## src/rtl/hazard_unit_pkg.sv

```systemverilog
// Shared encodings for the D-stage hazard unit and its instruction decoder.
// Opcode/func values, Tnew/Tuse constants, forward-select codes and the instruction classifier.
package hazard_unit_pkg;

    localparam logic [5:0] OP_RTYPE = 6'h00;
    localparam logic [5:0] OP_JAL   = 6'h03;
    localparam logic [5:0] OP_BEQ   = 6'h04;
    localparam logic [5:0] OP_BNE   = 6'h05;
    localparam logic [5:0] OP_ADDI  = 6'h08;
    localparam logic [5:0] OP_ANDI  = 6'h0c;
    localparam logic [5:0] OP_ORI   = 6'h0d;
    localparam logic [5:0] OP_LUI   = 6'h0f;
    localparam logic [5:0] OP_LB    = 6'h20;
    localparam logic [5:0] OP_LH    = 6'h21;
    localparam logic [5:0] OP_LW    = 6'h23;
    localparam logic [5:0] OP_SB    = 6'h28;
    localparam logic [5:0] OP_SH    = 6'h29;
    localparam logic [5:0] OP_SW    = 6'h2b;

    localparam logic [5:0] FUNC_SLL  = 6'h00;
    localparam logic [5:0] FUNC_JR   = 6'h08;
    localparam logic [5:0] FUNC_ADD  = 6'h20;
    localparam logic [5:0] FUNC_SUB  = 6'h22;
    localparam logic [5:0] FUNC_AND  = 6'h24;
    localparam logic [5:0] FUNC_OR   = 6'h25;
    localparam logic [5:0] FUNC_SLT  = 6'h2a;
    localparam logic [5:0] FUNC_SLTU = 6'h2b;

    localparam logic [1:0] T0 = 2'd0;
    localparam logic [1:0] T1 = 2'd1;
    localparam logic [1:0] T2 = 2'd2;

    localparam logic [1:0] FWD_GRF = 2'd0;
    localparam logic [1:0] FWD_W   = 2'd1;
    localparam logic [1:0] FWD_M   = 2'd2;
    localparam logic [1:0] FWD_E   = 2'd3;

    localparam int unsigned REG_RA = 31;

    typedef enum logic [3:0] {
        CLS_NONE,
        CLS_CAL_R,
        CLS_SHIFT,
        CLS_CAL_I,
        CLS_LUI,
        CLS_LOAD,
        CLS_STORE,
        CLS_BRANCH,
        CLS_JR,
        CLS_JAL
    } instr_class_e;

    function automatic instr_class_e classify(input logic [5:0] op, input logic [5:0] func);
        instr_class_e cls;
        cls = CLS_NONE;
        case (op)
            OP_RTYPE: begin
                case (func)
                    FUNC_ADD, FUNC_SUB, FUNC_AND, FUNC_OR,
                    FUNC_SLT, FUNC_SLTU:  cls = CLS_CAL_R;
                    FUNC_SLL:             cls = CLS_SHIFT;
                    FUNC_JR:              cls = CLS_JR;
                    default:              cls = CLS_NONE;
                endcase
            end
            OP_ORI, OP_ADDI, OP_ANDI:     cls = CLS_CAL_I;
            OP_LUI:                       cls = CLS_LUI;
            OP_LW, OP_LB, OP_LH:          cls = CLS_LOAD;
            OP_SW, OP_SB, OP_SH:          cls = CLS_STORE;
            OP_BEQ, OP_BNE:               cls = CLS_BRANCH;
            OP_JAL:                       cls = CLS_JAL;
            default:                      cls = CLS_NONE;
        endcase
        return cls;
    endfunction

endpackage

```

## src/rtl/hazard_decode.sv

```systemverilog
// Combinational decode of one instruction into destination, Tnew and per-source Tuse.
// Shared with the E-stage control unit so both sides agree on timing.
module hazard_decode
    import hazard_unit_pkg::*;
#(
    parameter int unsigned TW = 2,
    parameter int unsigned AW = 5
) (
    input  logic [31:0]   instr,
    output logic [AW-1:0] dest,
    output logic [TW-1:0] tnew,
    output logic [TW-1:0] tuse_rs,
    output logic [TW-1:0] tuse_rt,
    output logic          use_rs,
    output logic          use_rt
);

    instr_class_e cls;
    logic [AW-1:0] rt;
    logic [AW-1:0] rd;
    logic unused_shamt;

    assign rt = AW'(instr[20:16]);
    assign rd = AW'(instr[15:11]);
    assign unused_shamt = ^instr[10:6];

    always_comb begin
        cls     = classify(instr[31:26], instr[5:0]);
        dest    = '0;
        tnew    = '0;
        tuse_rs = '0;
        tuse_rt = '0;
        use_rs  = 1'b0;
        use_rt  = 1'b0;
        case (cls)
            CLS_CAL_R: begin
                dest    = rd;
                tnew    = TW'(T1);
                use_rs  = 1'b1;
                tuse_rs = TW'(T1);
                use_rt  = 1'b1;
                tuse_rt = TW'(T1);
            end
            // sll shifts rt; its rs field carries no operand
            CLS_SHIFT: begin
                dest    = rd;
                tnew    = TW'(T1);
                use_rt  = 1'b1;
                tuse_rt = TW'(T1);
            end
            CLS_CAL_I: begin
                dest    = rt;
                tnew    = TW'(T1);
                use_rs  = 1'b1;
                tuse_rs = TW'(T1);
            end
            CLS_LUI: begin
                dest    = rt;
                tnew    = TW'(T1);
            end
            CLS_LOAD: begin
                dest    = rt;
                tnew    = TW'(T2);
                use_rs  = 1'b1;
                tuse_rs = TW'(T1);
            end
            CLS_STORE: begin
                use_rs  = 1'b1;
                tuse_rs = TW'(T1);
                use_rt  = 1'b1;
                tuse_rt = TW'(T2);
            end
            CLS_BRANCH: begin
                use_rs  = 1'b1;
                tuse_rs = TW'(T0);
                use_rt  = 1'b1;
                tuse_rt = TW'(T0);
            end
            CLS_JR: begin
                use_rs  = 1'b1;
                tuse_rs = TW'(T0);
            end
            CLS_JAL: begin
                dest    = AW'(REG_RA);
                tnew    = TW'(T0);
            end
            default: begin
                dest    = '0;
            end
        endcase
    end

endmodule

```

## src/rtl/hazard_unit.sv

```systemverilog
// D-stage hazard unit: E/M/W destination scoreboard, stall generation and D-stage forward selects.
// Register 0 is never a producer, so it never matches, stalls or forwards.
module hazard_unit
    import hazard_unit_pkg::*;
#(
    parameter int unsigned TW = 2,
    parameter int unsigned AW = 5
) (
    input  logic          clk,
    input  logic          reset,
    input  logic [31:0]   instr_D,
    output logic          stall,
    output logic [AW-1:0] reg_addr_E,
    output logic [TW-1:0] Tnew_E,
    output logic [AW-1:0] reg_addr_M,
    output logic [TW-1:0] Tnew_M,
    output logic [AW-1:0] reg_addr_W,
    output logic [1:0]    fwd_rs_D_op,
    output logic [1:0]    fwd_rt_D_op
);

    logic [AW-1:0] rs_D;
    logic [AW-1:0] rt_D;
    logic [AW-1:0] dest_D;
    logic [TW-1:0] tnew_D;
    logic [TW-1:0] tuse_rs_D;
    logic [TW-1:0] tuse_rt_D;
    logic          use_rs_D;
    logic          use_rt_D;
    logic          stall_rs;
    logic          stall_rt;

    assign rs_D = AW'(instr_D[25:21]);
    assign rt_D = AW'(instr_D[20:16]);

    hazard_decode #(
        .TW(TW),
        .AW(AW)
    ) u_decode (
        .instr   (instr_D),
        .dest    (dest_D),
        .tnew    (tnew_D),
        .tuse_rs (tuse_rs_D),
        .tuse_rt (tuse_rt_D),
        .use_rs  (use_rs_D),
        .use_rt  (use_rt_D)
    );

    function automatic logic src_stall(
        input logic [AW-1:0] src,
        input logic [TW-1:0] tuse,
        input logic [AW-1:0] addr_e,
        input logic [TW-1:0] tnew_e,
        input logic [AW-1:0] addr_m,
        input logic [TW-1:0] tnew_m
    );
        logic hit_e;
        logic hit_m;
        hit_e = (src != '0) && (src == addr_e) && (tnew_e > tuse);
        hit_m = (src != '0) && (src == addr_m) && (tnew_m > tuse);
        return hit_e || hit_m;
    endfunction

    // A pending E result shadows older copies in M/W; the stall covers that case
    function automatic logic [1:0] fwd_select(
        input logic [AW-1:0] src,
        input logic [AW-1:0] addr_e,
        input logic [TW-1:0] tnew_e,
        input logic [AW-1:0] addr_m,
        input logic [TW-1:0] tnew_m,
        input logic [AW-1:0] addr_w
    );
        logic [1:0] sel;
        sel = FWD_GRF;
        if (src == '0) begin
            sel = FWD_GRF;
        end else if (src == addr_e) begin
            sel = (tnew_e == '0) ? FWD_E : FWD_GRF;
        end else if ((src == addr_m) && (tnew_m == '0)) begin
            sel = FWD_M;
        end else if (src == addr_w) begin
            sel = FWD_W;
        end
        return sel;
    endfunction

    function automatic logic [TW-1:0] sat_dec(input logic [TW-1:0] x);
        return (x == '0) ? '0 : x - TW'(1);
    endfunction

    always_comb begin
        stall_rs    = use_rs_D && src_stall(rs_D, tuse_rs_D, reg_addr_E, Tnew_E, reg_addr_M, Tnew_M);
        stall_rt    = use_rt_D && src_stall(rt_D, tuse_rt_D, reg_addr_E, Tnew_E, reg_addr_M, Tnew_M);
        stall       = stall_rs || stall_rt;
        fwd_rs_D_op = fwd_select(rs_D, reg_addr_E, Tnew_E, reg_addr_M, Tnew_M, reg_addr_W);
        fwd_rt_D_op = fwd_select(rt_D, reg_addr_E, Tnew_E, reg_addr_M, Tnew_M, reg_addr_W);
    end

    always_ff @(posedge clk) begin
        if (reset) begin
            reg_addr_E <= '0;
            Tnew_E     <= '0;
            reg_addr_M <= '0;
            Tnew_M     <= '0;
            reg_addr_W <= '0;
        end else begin
            reg_addr_W <= reg_addr_M;
            reg_addr_M <= reg_addr_E;
            Tnew_M     <= sat_dec(Tnew_E);
            if (stall) begin
                reg_addr_E <= '0;
                Tnew_E     <= '0;
            end else begin
                reg_addr_E <= dest_D;
                Tnew_E     <= tnew_D;
            end
        end
    end

endmodule

```

## config.mk

```make
export PLATFORM = ihp-sg13g2
export DESIGN_NAME = hazard_unit
export DESIGN_NICKNAME = d
export VERILOG_FILES = /design/src/rtl/hazard_unit_pkg.sv /design/src/rtl/hazard_decode.sv /design/src/rtl/hazard_unit.sv
export SDC_FILE = /design/constraint.sdc
export NUM_CORES = 1
export LEC_CHECK = 0
export BUFFER_PORTS_ARGS = -buffer_cell sg13g2_buf_1
export CORE_MARGIN = 20
export CORE_UTILIZATION = 50
export CTS_BUF_LIST = sg13g2_buf_4
export DETAILED_ROUTE_END_ITERATION = 10
export GPL_ROUTABILITY_DRIVEN = 0
export PLACE_DENSITY_LB_ADDON = 0.08
export SLEW_MARGIN = 20
export SYNTH_ARGS = -nofsm -noshare
export SYNTH_HDL_FRONTEND = slang
export SYNTH_HIERARCHICAL = 1
export SYNTH_SLANG_ARGS = --single-unit
```

## constraint.sdc

```tcl
create_clock -name clk -period 2.95 [get_ports clk]
set_input_delay 0.1475 -clock clk [delete_from_list [all_inputs] [get_ports clk]]
set_output_delay 0.1475 -clock clk [all_outputs]
set_load 0.1 [all_outputs]
```

After elaboration in Yosys (flattened, before gate mapping)

Cells that the tools add are included.

Register bits after elaboration: 19
Input bits: 34
Output and inout port bits: 24
Word-level logic and storage cells: 98

$add $sub $neg: 1
Magnitude comparators: 4
Eq/ne operators: 35
Multiplexer cells: 17
Reductions and logical operators: 36

Operators with widths:

| kind                 | count |
|---|---|
| $eq A6 B6 Y1 const B | 12 |
| $eq A5 B5 Y1         | 6 |
| $eq A6 B4 Y1 const B | 5 |
| $pmux W4 S7          | 1 |
| $eq A4 B3 Y1 const B | 4 |
| $pmux W5 S3          | 1 |
| $mux W2              | 7 |
| $eq A6 B3 Y1 const B | 2 |
| $logic_and A1 B1 Y1  | 12 |
| $logic_not A6 Y1     | 2 |
| $pmux W4 S3          | 1 |
| $reduce_or A3 Y1     | 4 |
| $reduce_or A4 Y1     | 3 |
| $reduce_or A6 Y1     | 2 |
| $logic_not A5 Y1     | 2 |
| $reduce_bool A5 Y1   | 2 |
| $eq A4 B2 Y1 const B | 2 |
| $eq A4 B4 Y1 const B | 2 |
| $gt A2 B2 Y1         | 4 |
| $pmux W2 S2          | 2 |
| $reduce_or A2 Y1     | 4 |
| $eq A6 B2 Y1 const B | 1 |
| $mux W1              | 5 |
| $eq A4 B1 Y1 const B | 1 |
| 3 further kinds      | 6 |

Longest topological paths before layout

Gate-level depths: netlist (run 1).

Depth after elaboration: 13
Mapped depth: 11
Gate-level depth less buffers: 9

By module

The synthesis (run 1) kept the hierarchy.

By module, submodules not included:

| module        | instances | cells an instance | area an instance (µm²) | seq. area each (µm²) |
|---|---|---|---|---|
| hazard_unit   | 1         | 141               | 2255.3                 | 930.8 |
| hazard_decode | 1         | 74                | 694.9                  | 0.0 |

Worst setup path before layout (run 1)

OpenSTA, ideal clock, no wires.

Kind: flip-flop to output port
Start: reg reg_addr_M[0]
End: out fwd_rt_D_op[1]
Data arrival time: 1.593 ns
Required time: 2.803 ns
Path slack: 1.210 ns
Stages on the path, launching flop included: 6
Path buffers: 0
Path through: dfrbpq_1 xor2_1 nor3_2 nand3_1 nand2b_1 a21oi_1

Word-level cells in the longest chain between the ends: 5

Ends and longest elaborated chain:

| item                   | RTL line           | text |
|---|---|---|
| from (decl)            | hazard_unit.sv:15  | `output logic [AW-1:0] reg_addr_M,` |
| from (signal assigned) | hazard_unit.sv:108 | `reg_addr_M <= reg_addr_E;` |
| $eq A5 B5 Y1           | hazard_unit.sv:79  | `end else if ((src == addr_m) && (tnew_m == '0)) begin` |
| $logic_and A1 B1 Y1    | hazard_unit.sv:79  |  |
| $mux W2                | hazard_unit.sv:79  |  |
| $mux W2                | hazard_unit.sv:77  | `end else if (src == addr_e) begin` |
| $mux W2                | hazard_unit.sv:75  | `if (src == '0) begin` |
| to (decl)              | hazard_unit.sv:19  | `output logic [1:0] fwd_rt_D_op` |

Every way passes these cells.

Worst setup path after layout (run 1)

Start: in instr_D[31]
End: out stall

Elaborated cells on any way between the ends: 47
Those cells by class: 4 x order compare; 20 x eq/ne; 5 x mux; 18 x reduce/logical

RTL lines:

| item                                                 | RTL line              | text |
|---|---|---|
| from (decl)                                          | hazard_unit.sv:11     | `input logic [31:0] instr_D,` |
| $eq A6 B6 Y1 (tied with other cells)                 | hazard_unit_pkg.sv:56 | `case (op)` |
| $reduce_or A3 Y1 or $reduce_or A2 Y1 (tied branches) | hazard_unit_pkg.sv:56 |  |
| $pmux W4 S7 *                                        | hazard_unit_pkg.sv:56 |  |
| $eq A4 B2 Y1 (tied with other cells)                 | hazard_decode.sv:35   | `case (cls)` |
| $reduce_or A6 Y1 (no source line) *                  | -                     |  |
| $mux W1 *                                            | hazard_decode.sv:35   |  |
| via use_rs_D                                         | hazard_unit.sv:28     | `logic use_rs_D;` |
| $logic_and A1 B1 Y1 *                                | hazard_unit.sv:92     | `stall_rs = use_rs_D && src_stall(rs_D, tuse_rs_D, reg_addr_E, Tnew_E, reg_addr_M, Tnew_M);` |
| $logic_or A1 B1 Y1 *                                 | hazard_unit.sv:94     | `stall = stall_rs \|\| stall_rt;` |
| to (decl)                                            | hazard_unit.sv:12     | `output logic stall,` |

The timed path passes the listed nets; every way through them passes the cells marked *.

==> results of run 1 <==
==> per-layer routing <==
metal	part of all wire	up-vias	GRT usage
Metal2	0.55	665	0.165
Metal4	0.0057	0	0
Metal1	-	866	-
Metal5	0	-	0
Metal3	0.44	10	0.103
==> state kept, by name, summed over array words and instances, names as in the netlist <==
signal	count
reg_addr_E	5
Tnew_E	2
Tnew_M	2
reg_addr_M	5
reg_addr_W	5
==> power by group <==
group          switching, mW  internal (mW)  total, mW
combinational         0.0626         0.0341     0.0967
sequential           0.00290          0.352      0.355
clock                 0.0607         0.0633      0.124
total                  0.126          0.450      0.576
==> cells by family (layout without fill, tap and decap cells) <==
group	Yosys count	after routing	synth area share
other cells	2	20	0.00492
buf+inv	19	74	0.0474
simple gates	123	123	0.415
compound gates	22	22	0.0695
xor+xnor	30	30	0.148
flops	19	19	0.316
==> Yosys cell counts (all sizes together) <==
cell	instances	area share
dfrbpq	19	0.32
buf	7	0.025
nand3b	15	0.065
a22oi	1	0.0037
xnor2	6	0.030
o21ai	12	0.037
nand2b	16	0.049
nand3	17	0.052
or4	1	0.0049
and2	3	0.0092
nand4	7	0.026
xor2	24	0.12
inv	12	0.022
tielo	1	0.0025
or3	1	0.0043
and3	1	0.0043
a21oi	8	0.025
nor4	3	0.022
nor3	13	0.050
nor2	18	0.047
nand2	7	0.017
nor2b	21	0.065
a21o	1	0.0043
tiehi	1	0.0025
==> final timing paths <==
check | start | end
worst max register to register | reg_addr_E[0]$_SDFF_PP0_ | reg_addr_E[3]$_SDFF_PP0_
worst max-delay path | instr_D[31] | stall
worst min-delay path | reset | reg_addr_E[2]$_SDFF_PP0_
worst min register to register | reg_addr_M[3]$_SDFF_PP0_ | reg_addr_W[3]$_SDFF_PP0_
==> final cells by class <==
| cell class | instances | share of cell area |
|---|---|---|
| clock buffer | 5 | 0.0208 |
| clock inverter | 1 | 0.00156 |
| inverter | 12 | 0.0187 |
| multi-input combinational | 175 | 0.534 |
| sequential | 19 | 0.267 |
| tie | 20 | 0.0416 |
| timing repair buffer | 56 | 0.116 |
==> per-stage QoR <==
step,utilization,std cells
floorplan,-,233
global placement,0.623,282
detailed placement,0.623,282
CTS,0.637,288
global route,0.637,288
finish,0.637,288
==> worst max-delay path, stage by stage <==
cell and delay [ps]:
buf_1 110, or4_1 330, nor2_2 110, nand4_1 180, nand4_1 90, inv_1 50
a21oi_1 100, nand4_1 110, nand3_1 50, buf_1 170, nand2b_1 110, buf_1 350
==> results.yml, run 1 <==
setup_path:
  critPathRequiredTime_ps: 2800
  r2r_slack_ps: 1910
  cp-end-kind: "output port"
  crit_type: "in -> out"
  worstPathArrival_ps: 1910
  r2r_cells: 6
  startpoint_type: "input pin"
  cp_max_fo: 8
final_layout:
  drive_gt1_frac: 0.0486
  register_area_um2: 931
  nFillCells: 315
  syn_to_final_growth_pct: 18.3
  multi_input_area_um2: 1870
  n_antenna_cell: 0
  fin_area_um2: 3490
  finalNetCount: 323
  final_cell_mix: "56 x buf_1, 24 x xor2_1, 21 x nor2b_1, 19 x dfrbpq_1, 19 x tiehi"
  final_common_cell: "buf_1"
routing:
  metal3WireLength_um: 2780
  routedWlPerCell_um: 22.0
  drc: 0
  drtIter0Drc: 73
  wirelength_um: 6330
  vias_per_cell: 5.35
  num_vias: 1541
  antenna_left: 0
  wl_metal2_um: 3510
  wl_metal4_um: 36
  first_pass_iters: 4
sta:
  final-setup-viol-count: 0
  fin_crit_sh: 0.696
  holdWs_ps: 225
  tns_ps: 0
  rsz0062_at_grt: "false"
  max_slew_margin: 0.830
  period_needed_ps: 2050
  slew_viol_final: 0
  hold_viol_final: 0
  drv_fanout: 0
  timing.final.ws_setup_ps: 896
  worstMarginPinSlew_ps: 427
  fmax_mhz: 487
  finalClockSkew_ps: 4.28
floorplan:
  placementRows: 19
  dieHeight_um: 117
  core_um2: 5480
  tap_cells: 0
  die_w_um: 117
  start_util: 0.538
  ioPinCount: 58
  die-area_um2: 13600
clock_network:
  cts_inserted_buffers: 5
  cts_resized: 0
  clock_path_buffers: 2
  postCtsSetupBuffers: 0
  htree_levels: 2
  path_clk_slew_ps: 40
  cts_tree: "built"
  clk_latency_ps: 190
  clock_sinks: 19
  postCtsHoldBufs: 0
  cts_root_buffer: "buf_4"
global_route:
  grt_max_degree: 9
  antenna_found_initial: 0
  grt_pass1_vias: 1578
  grt_use_total: 0.0650
  grt_pass1_wl_um: 9990
  grt-ovfl-total: 0
placement:
  place_ws_ps: 904
  placed_cell_area_um2: 3410
  dp_hpwl_um: 5150
  io_buffers: 52
power_and_ir_drop:
  power_uw: 576
  peakVddDrop_mv: 1.61
  power.density_nw_per_um2: 165
  power.leakage_nw: 134
outcome:
  outcome: "completed"
synth:
  synth_warnings: 4
  synth-seq-cells: 19
  netlist_instances: 215
  ys_types: 28
  syn_avg_cell_area_um2: 13.7
  yosysSeqAreaShare: 0.316
  synth_area_um2: 2950
flow_run:
  cap_violations: 0
hold_path:
  min_path_type: "in -> reg"
  hold_depth: 3
(Power assumes the default switching activity.)
==> inputs of run 2 (changes only) <==
--- a/config.mk
+++ b/config.mk
@@ -5,6 +5,7 @@
 export SDC_FILE = /design/constraint.sdc
 export NUM_CORES = 1
 export LEC_CHECK = 0
+export ABC_AREA = 1
 export BUFFER_PORTS_ARGS = -buffer_cell sg13g2_buf_1
 export CORE_MARGIN = 20
 export CORE_UTILIZATION = 50
==> constraint.sdc (replaced) <==
create_clock -name clk -period 2.08 [get_ports clk]
set_input_delay 0.104 -clock clk [delete_from_list [all_inputs] [get_ports clk]]
set_output_delay 0.104 -clock clk [all_outputs]
set_load 0.1 [all_outputs]
==> run 2 against run 1 <==
Effect of this change: power up 41%; non-clock buffer count shrank 3; final cell count rose by 1.7%; sequential share of layout area up 0.92 points; global-route usage down 0.20 points; register-to-register slack worse by 1000 ps; synthesized cell count is 1.9% higher; critical endpoint is now fwd_rs_D_op[0]; largest power group unchanged.
==> results.yml, run 2 <==
synth:
  ys_top_cells_by_area: "dfrbpq_1 33%, nand2_1 12%, xnor2_1 7.2%, xor2_1 7.2%, a21oi_1 5.5%"
  yosysTopAreaCell: "dfrbpq_1"
  synth_ff_type: "dfrbpq_1"
  yosysMostFrequentCell: "nand2_1"
  synth_common_cells: "46 x nand2_1, 21 x inv_1, 19 x dfrbpq_1"
  yosysSeqAreaShare: 0.331
  synth_top_area_frac: 0.331
  netlist_instances: 219
  ys_types: 25
  synth-seq-cells: 19
  synth_area_um2: 2810
  syn_avg_cell_area_um2: 12.8
  synth_warnings: 4
setup_path:
  cpMostUsedCell: "nand2_1"
  cp_cell_sequence: "xnor2_1 > nand2_1 > nor2_2 > nand2_1 > inv_1 > nand3_1 > a21oi_1 > buf_1"
  r2r_cells: 7
  startpoint_type: "flop"
  cp-end-kind: "output port"
  r2r_slack_ps: 900
  cp_max_fo: 4
  path_buf_inv: 2
  slowest_stage: "buf_1"
  worstPathArrival_ps: 1420
  path_delay_family: "buffers and inverters"
  critPathRequiredTime_ps: 1980
  reg2reg_from: "reg_addr_E[4]$_SDFF_PP0_"
  crit_type: "reg -> out"
  worstReg2RegEnd: "reg_addr_E[4]$_SDFF_PP0_"
  slowest_delay_ps: 360
clock_network:
  htree_levels: 2
  cts_resized: 0
  clock_sinks: 19
  cts_tree: "built"
  path_clk_slew_ps: 40
  clock_path_buffers: 2
  cts_inserted_buffers: 5
  clk_latency_ps: 190
  postCtsSetupBuffers: 0
  postCtsHoldBufs: 0
  cts_root_buffer: "buf_4"
power_and_ir_drop:
  power.leakage_nw: 131
  swShare: 0.220
  peakVddDrop_mv: 2.35
  power.density_nw_per_um2: 240
  p_int_uw: 633
  p_seq_frac: 0.621
  p_clk_frac: 0.222
  p_sw_uw: 179
  combPwrFrac: 0.157
final_layout:
  final_common_cell: "buf_1"
  fin_cells: 293
  reg_top3: "reg_addr_E (5), reg_addr_M (5), reg_addr_W (5)"
  drive_gt1_frac: 0.0990
  n_antenna_cell: 0
  finalNetCount: 328
  final_cell_mix: "53 x buf_1, 46 x nand2_1, 22 x inv_1, 19 x dfrbpq_1, 19 x tiehi"
  postLayoutCoreUtil: 0.632
  syn_to_final_growth_pct: 20.1
routing:
  vias_per_cell: 4.89
  num_vias: 1434
  first_pass_iters: 5
  routedWlPerCell_um: 19.8
  wirelength_um: 5810
  drtIter0Drc: 63
  antenna_left: 0
  drc: 0
sta:
  fin_crit_sh: 0.732
  drv_fanout: 0
  tns_ps: 0
  hold_viol_final: 0
  fmax_mhz: 657
  period_needed_ps: 1520
  slew_viol_final: 0
  holdWs_ps: 158
  final-setup-viol-count: 0
  finalClockSkew_ps: 7.06
  max_slew_margin: 0.823
  rsz0062_at_grt: "false"
  timing.final.ws_setup_ps: 557
  worstMarginPinSlew_ps: 443
hold_path:
  hold_depth: 4
  min_path_type: "in -> reg"
  hold_start: "instr_D[14]"
  hold_path_end: "reg_addr_E[3]$_SDFF_PP0_"
placement:
  io_buffers: 52
  dp_hpwl_um: 4940
  dp.cells: 287
  place_ws_ps: 494
floorplan:
  start_util: 0.526
  die_w_um: 115
  core_um2: 5340
  placementRows: 19
  ioPinCount: 58
  tap_cells: 0
  dieHeight_um: 115
  die-area_um2: 13200
flow_run:
  cap_violations: 0
global_route:
  grt_max_degree: 9
  grt-ovfl-total: 0
  grt_pass1_wl_um: 9040
  grt_use_total: 0.0630
  grt_pass1_vias: 1442
  antenna_found_initial: 0
outcome:
  outcome: "completed"
[run 2: changes by cell type in the layout (fill, tap and decap cells not counted), sizes merged, moves of 4 or more]
cell and change:
nand3 -5, nand3b -15, nor2 +5, o21ai -12
nor3 -6, inv +9, or2 +4, nand2b -10
xor2 -10, nand2 +43, a21oi +9, xnor2 +8
[run 2: worst max path at each step]
stage	start	endpoint	slack (ps)	cells past startpoint
2_1_floorplan	reg_addr_E[3]$_SDFF_PP0_	fwd_rs_D_op[0]	350	7
3_3_place_gp	instr_D[28]	Tnew_E[0]$_SDFF_PP0_	490	14
3_5_place_dp	instr_D[28]	Tnew_E[0]$_SDFF_PP0_	490	14
4_1_cts	reg_addr_E[4]$_SDFF_PP0_	fwd_rs_D_op[0]	550	8
5_1_grt	instr_D[28]	stall	400	15
6_report	reg_addr_E[4]$_SDFF_PP0_	fwd_rs_D_op[0]	560	8
[run 2: stage by stage]
step,total power [mW],instance area (um2)
6_report,0.812,3370
2_1_floorplan,0.599,2940
3_3_place_gp,0.635,3300
4_1_cts,0.814,3370
5_1_grt,0.840,3370
3_5_place_dp,0.637,3300
[run 2: logic make-up (layout without fill, tap and decap cells)]
kind of cell | count (synthesis) | count (layout) | share of synthesized area
simple gates | 129 | 129 | 0.413
other cells | 2 | 20 | 0.00516
xor+xnor | 28 | 28 | 0.145
compound gates | 17 | 17 | 0.0549
flops | 19 | 19 | 0.331
buf+inv | 24 | 80 | 0.0510
[run 2: power by group through the flow]
stage | registers, mW | clock network [mW] | logic (mW)
2_1_floorplan | 0.526 | 0 | 0.0732
5_1_grt | 0.504 | 0.198 | 0.139
3_5_place_dp | 0.510 | 0 | 0.127
3_3_place_gp | 0.510 | 0 | 0.125
6_report | 0.504 | 0.180 | 0.128
4_1_cts | 0.504 | 0.183 | 0.127
[run 2: tightest hold or removal path: cells and delay by family]
family        cells  cell delay, ps
buf+inv           1              50
simple gates      3             170
[run 2: final cells by class]
class / instances / area (um2)
Clock buffer: 5 / 72.6
Timing Repair Buffer: 53 / 385
Multi-Input combinational cell: 174 / 1720
Clock inverter: 1 / 5.44
Tie cell: 20 / 145
Fill cell: 320 / 1970
Sequential cell: 19 / 931
Inverter: 21 / 114
[run 2: layer usage]
| metal | global-route usage | part of all wire | wire, um | up-vias |
|---|---|---|---|---|
| Metal5 | 0 | 0 | 0 | - |
| Metal1 | - | - | - | 831 |
| Metal3 | 0.0908 | 0.41 | 2370 | 16 |
| Metal4 | 0.00298 | 0.024 | 139 | 0 |
| Metal2 | 0.169 | 0.57 | 3300 | 587 |
==> inputs of run 3 (changes only) <==
--- a/config.mk
+++ b/config.mk
@@ -5,7 +5,7 @@
 export SDC_FILE = /design/constraint.sdc
 export NUM_CORES = 1
 export LEC_CHECK = 0
-export ABC_AREA = 1
+export ABC_AREA = 0
 export BUFFER_PORTS_ARGS = -buffer_cell sg13g2_buf_1
 export CORE_MARGIN = 20
 export CORE_UTILIZATION = 50
==> constraint.sdc (replaced) <==
create_clock -name clk -period 1.57 [get_ports clk]
set_input_delay 0.0785 -clock clk [delete_from_list [all_inputs] [get_ports clk]]
set_output_delay 0.0785 -clock clk [all_outputs]
set_load 0.1 [all_outputs]
==> run 3 against run 2 <==
Effect of this change: die area grew 3.2%; critical endpoint is now stall; core utilization increased by 2.9 points; final area grew 7.3%; combinational power grew 47%; clock skew decreased by 3.0 ps; sequential power increased by 32%; via count is 11% higher; non-clock buffer count up 13; power increased by 34%; clock-buffer cell count stayed put.
==> results.yml, run 3 (synthesized netlist as in run 1, its figures left out) <==
floorplan:
  die_w_um: 117
  start_util: 0.538
  dieHeight_um: 117
  ioPinCount: 58
  die-area_um2: 13600
  core_um2: 5480
  placementRows: 19
  tap_cells: 0
setup_path:
  cp_max_fo: 3
  startpoint_type: "input pin"
  cp-end-kind: "output port"
  critPathRequiredTime_ps: 1490
  cp-startpoint: "instr_D[30]"
  crit_type: "in -> out"
  slowest_stage: "or4_1"
  slowest_delay_ps: 230
  reg2reg_from: "reg_addr_E[3]$_SDFF_PP0_"
  worstPathArrival_ps: 1370
  cp_cell_sequence: "buf_1 > or4_1 > nor2_2 > nand4_1 > nand3b_1 > nand2b_1 > o21ai_1 > nand4_1 > nand3_1 > nand2b_1 > buf_8"
final_layout:
  n_antenna_cell: 0
  reg_top3: "reg_addr_E (5), reg_addr_M (5), reg_addr_W (5)"
  finalNetCount: 333
  drive_gt1_frac: 0.0940
  fin_cells: 298
  nFillCells: 300
  syn_to_final_growth_pct: 22.8
  fin_area_um2: 3620
  final_cell_mix: "58 x buf_1, 24 x xor2_1, 19 x dfrbpq_1, 19 x tiehi, 19 x nor2b_1"
  final_common_cell: "buf_1"
routing:
  routedWlPerCell_um: 20.7
  wl_metal2_um: 3350
  metal3WireLength_um: 2740
  num_vias: 1588
  antenna_left: 0
  drtIter0Drc: 47
  vias_per_cell: 5.33
  wl_metal4_um: 69
  drc: 0
  first_pass_iters: 4
  wirelength_um: 6160
clock_network:
  path_clk_slew_ps: 40
  cts_tree: "built"
  cts_root_buffer: "buf_4"
  htree_levels: 2
  clk_latency_ps: 190
  clock_path_buffers: 2
  clock_sinks: 19
  cts_inserted_buffers: 5
hold_path:
  hold_start: "reset"
  min_path_type: "in -> reg"
placement:
  io_buffers: 52
  dp_hpwl_um: 5170
  place_ws_ps: 119
  placed_cell_area_um2: 3510
  dp.cells: 289
sta:
  max_slew_margin: 0.830
  hold_viol_final: 0
  rsz0062_at_grt: "false"
  fin_crit_sh: 0.924
  slew_viol_final: 0
  drv_fanout: 0
  tns_ps: 0
  worstMarginPinSlew_ps: 427
  period_needed_ps: 1450
  fmax_mhz: 689
  finalClockSkew_ps: 4.03
  final-setup-viol-count: 0
  timing.final.ws_setup_ps: 119
global_route:
  grt_pass1_wl_um: 9530
  grt_pass1_vias: 1628
  grt-ovfl-total: 0
  antenna_found_initial: 0
  grt_max_degree: 9
  grt_use_total: 0.0615
flow_run:
  cap_violations: 0
power_and_ir_drop:
  power.leakage_nw: 130
  power.density_nw_per_um2: 299
  power_mw: 1.08
  peakVddDrop_mv: 4.27
outcome:
  outcome: "completed"
## run 3: cell types whose count changed in the layout (fill, tap and decap cells not counted), sizes merged, moves of 10 or more
| cell | previous run | this run |
|---|---|---|
| nand2 | 50 | 7 |
| nand3b | 0 | 15 |
| buf | 58 | 71 |
| o21ai | 0 | 12 |
| nand2b | 6 | 16 |
| xor2 | 14 | 24 |
## run 3: critical path, delay by kind of cell
family,cells,cell delay [ps]
buf+inv,2,180
simple gates,8,1050
compound gates,1,70
## run 3: through the flow
stage,utilization,hold slack [ps]
after floorplan,-,234
after global placement,0.641,298
after detailed placement,0.641,295
after CTS,0.655,142
after global routing,0.661,151
final,0.661,138
## run 3: final cells by class
class	instances	area (um2)	share of cell area
flip-flops and latches	19	931	0.257
clock buffers	5	72.6	0.0200
multi-input cells	175	1890	0.523
clock inverters	1	5.44	0.00150
tie cells	20	145	0.0401
repair buffers	66	508	0.140
inverters	12	65.3	0.0180
## run 3: where the power goes
group | internal [mW] | switching (mW)
clock | 0.119 | 0.109
sequential | 0.662 | 0.00533
combinational | 0.0691 | 0.119
total | 0.850 | 0.234
## run 3: final timing paths
kind                              end  slack (ps)  cells after the start
max                             stall         120                     11
min reg2reg      Tnew_M[0]$_SDFF_PP0_         300                      1
max reg2reg  reg_addr_E[1]$_SDFF_PP0_         470                      7
min          reg_addr_W[4]$_SDFF_PP0_         140                      2
## run 3: per-layer routing
metal | vias to the layer above | track usage | part of all wire
Metal4 | 0 | 0 | 0.011
Metal5 | - | 0 | 0
Metal1 | 884 | - | -
Metal2 | 692 | 0.150 | 0.54
Metal3 | 12 | 0.102 | 0.44
## run 3: timing repair
| item | 4_1_cts | 5_1_grt |
|---|---|---|
| endpoints found under the hold margin | 0 | 0 |
| setup endpoints to repair | 0 | 1 |
| hold buffers | 0 | 0 |
| setup buffers | 0 | 3 |
| gates resized for setup | 0 | 3 |
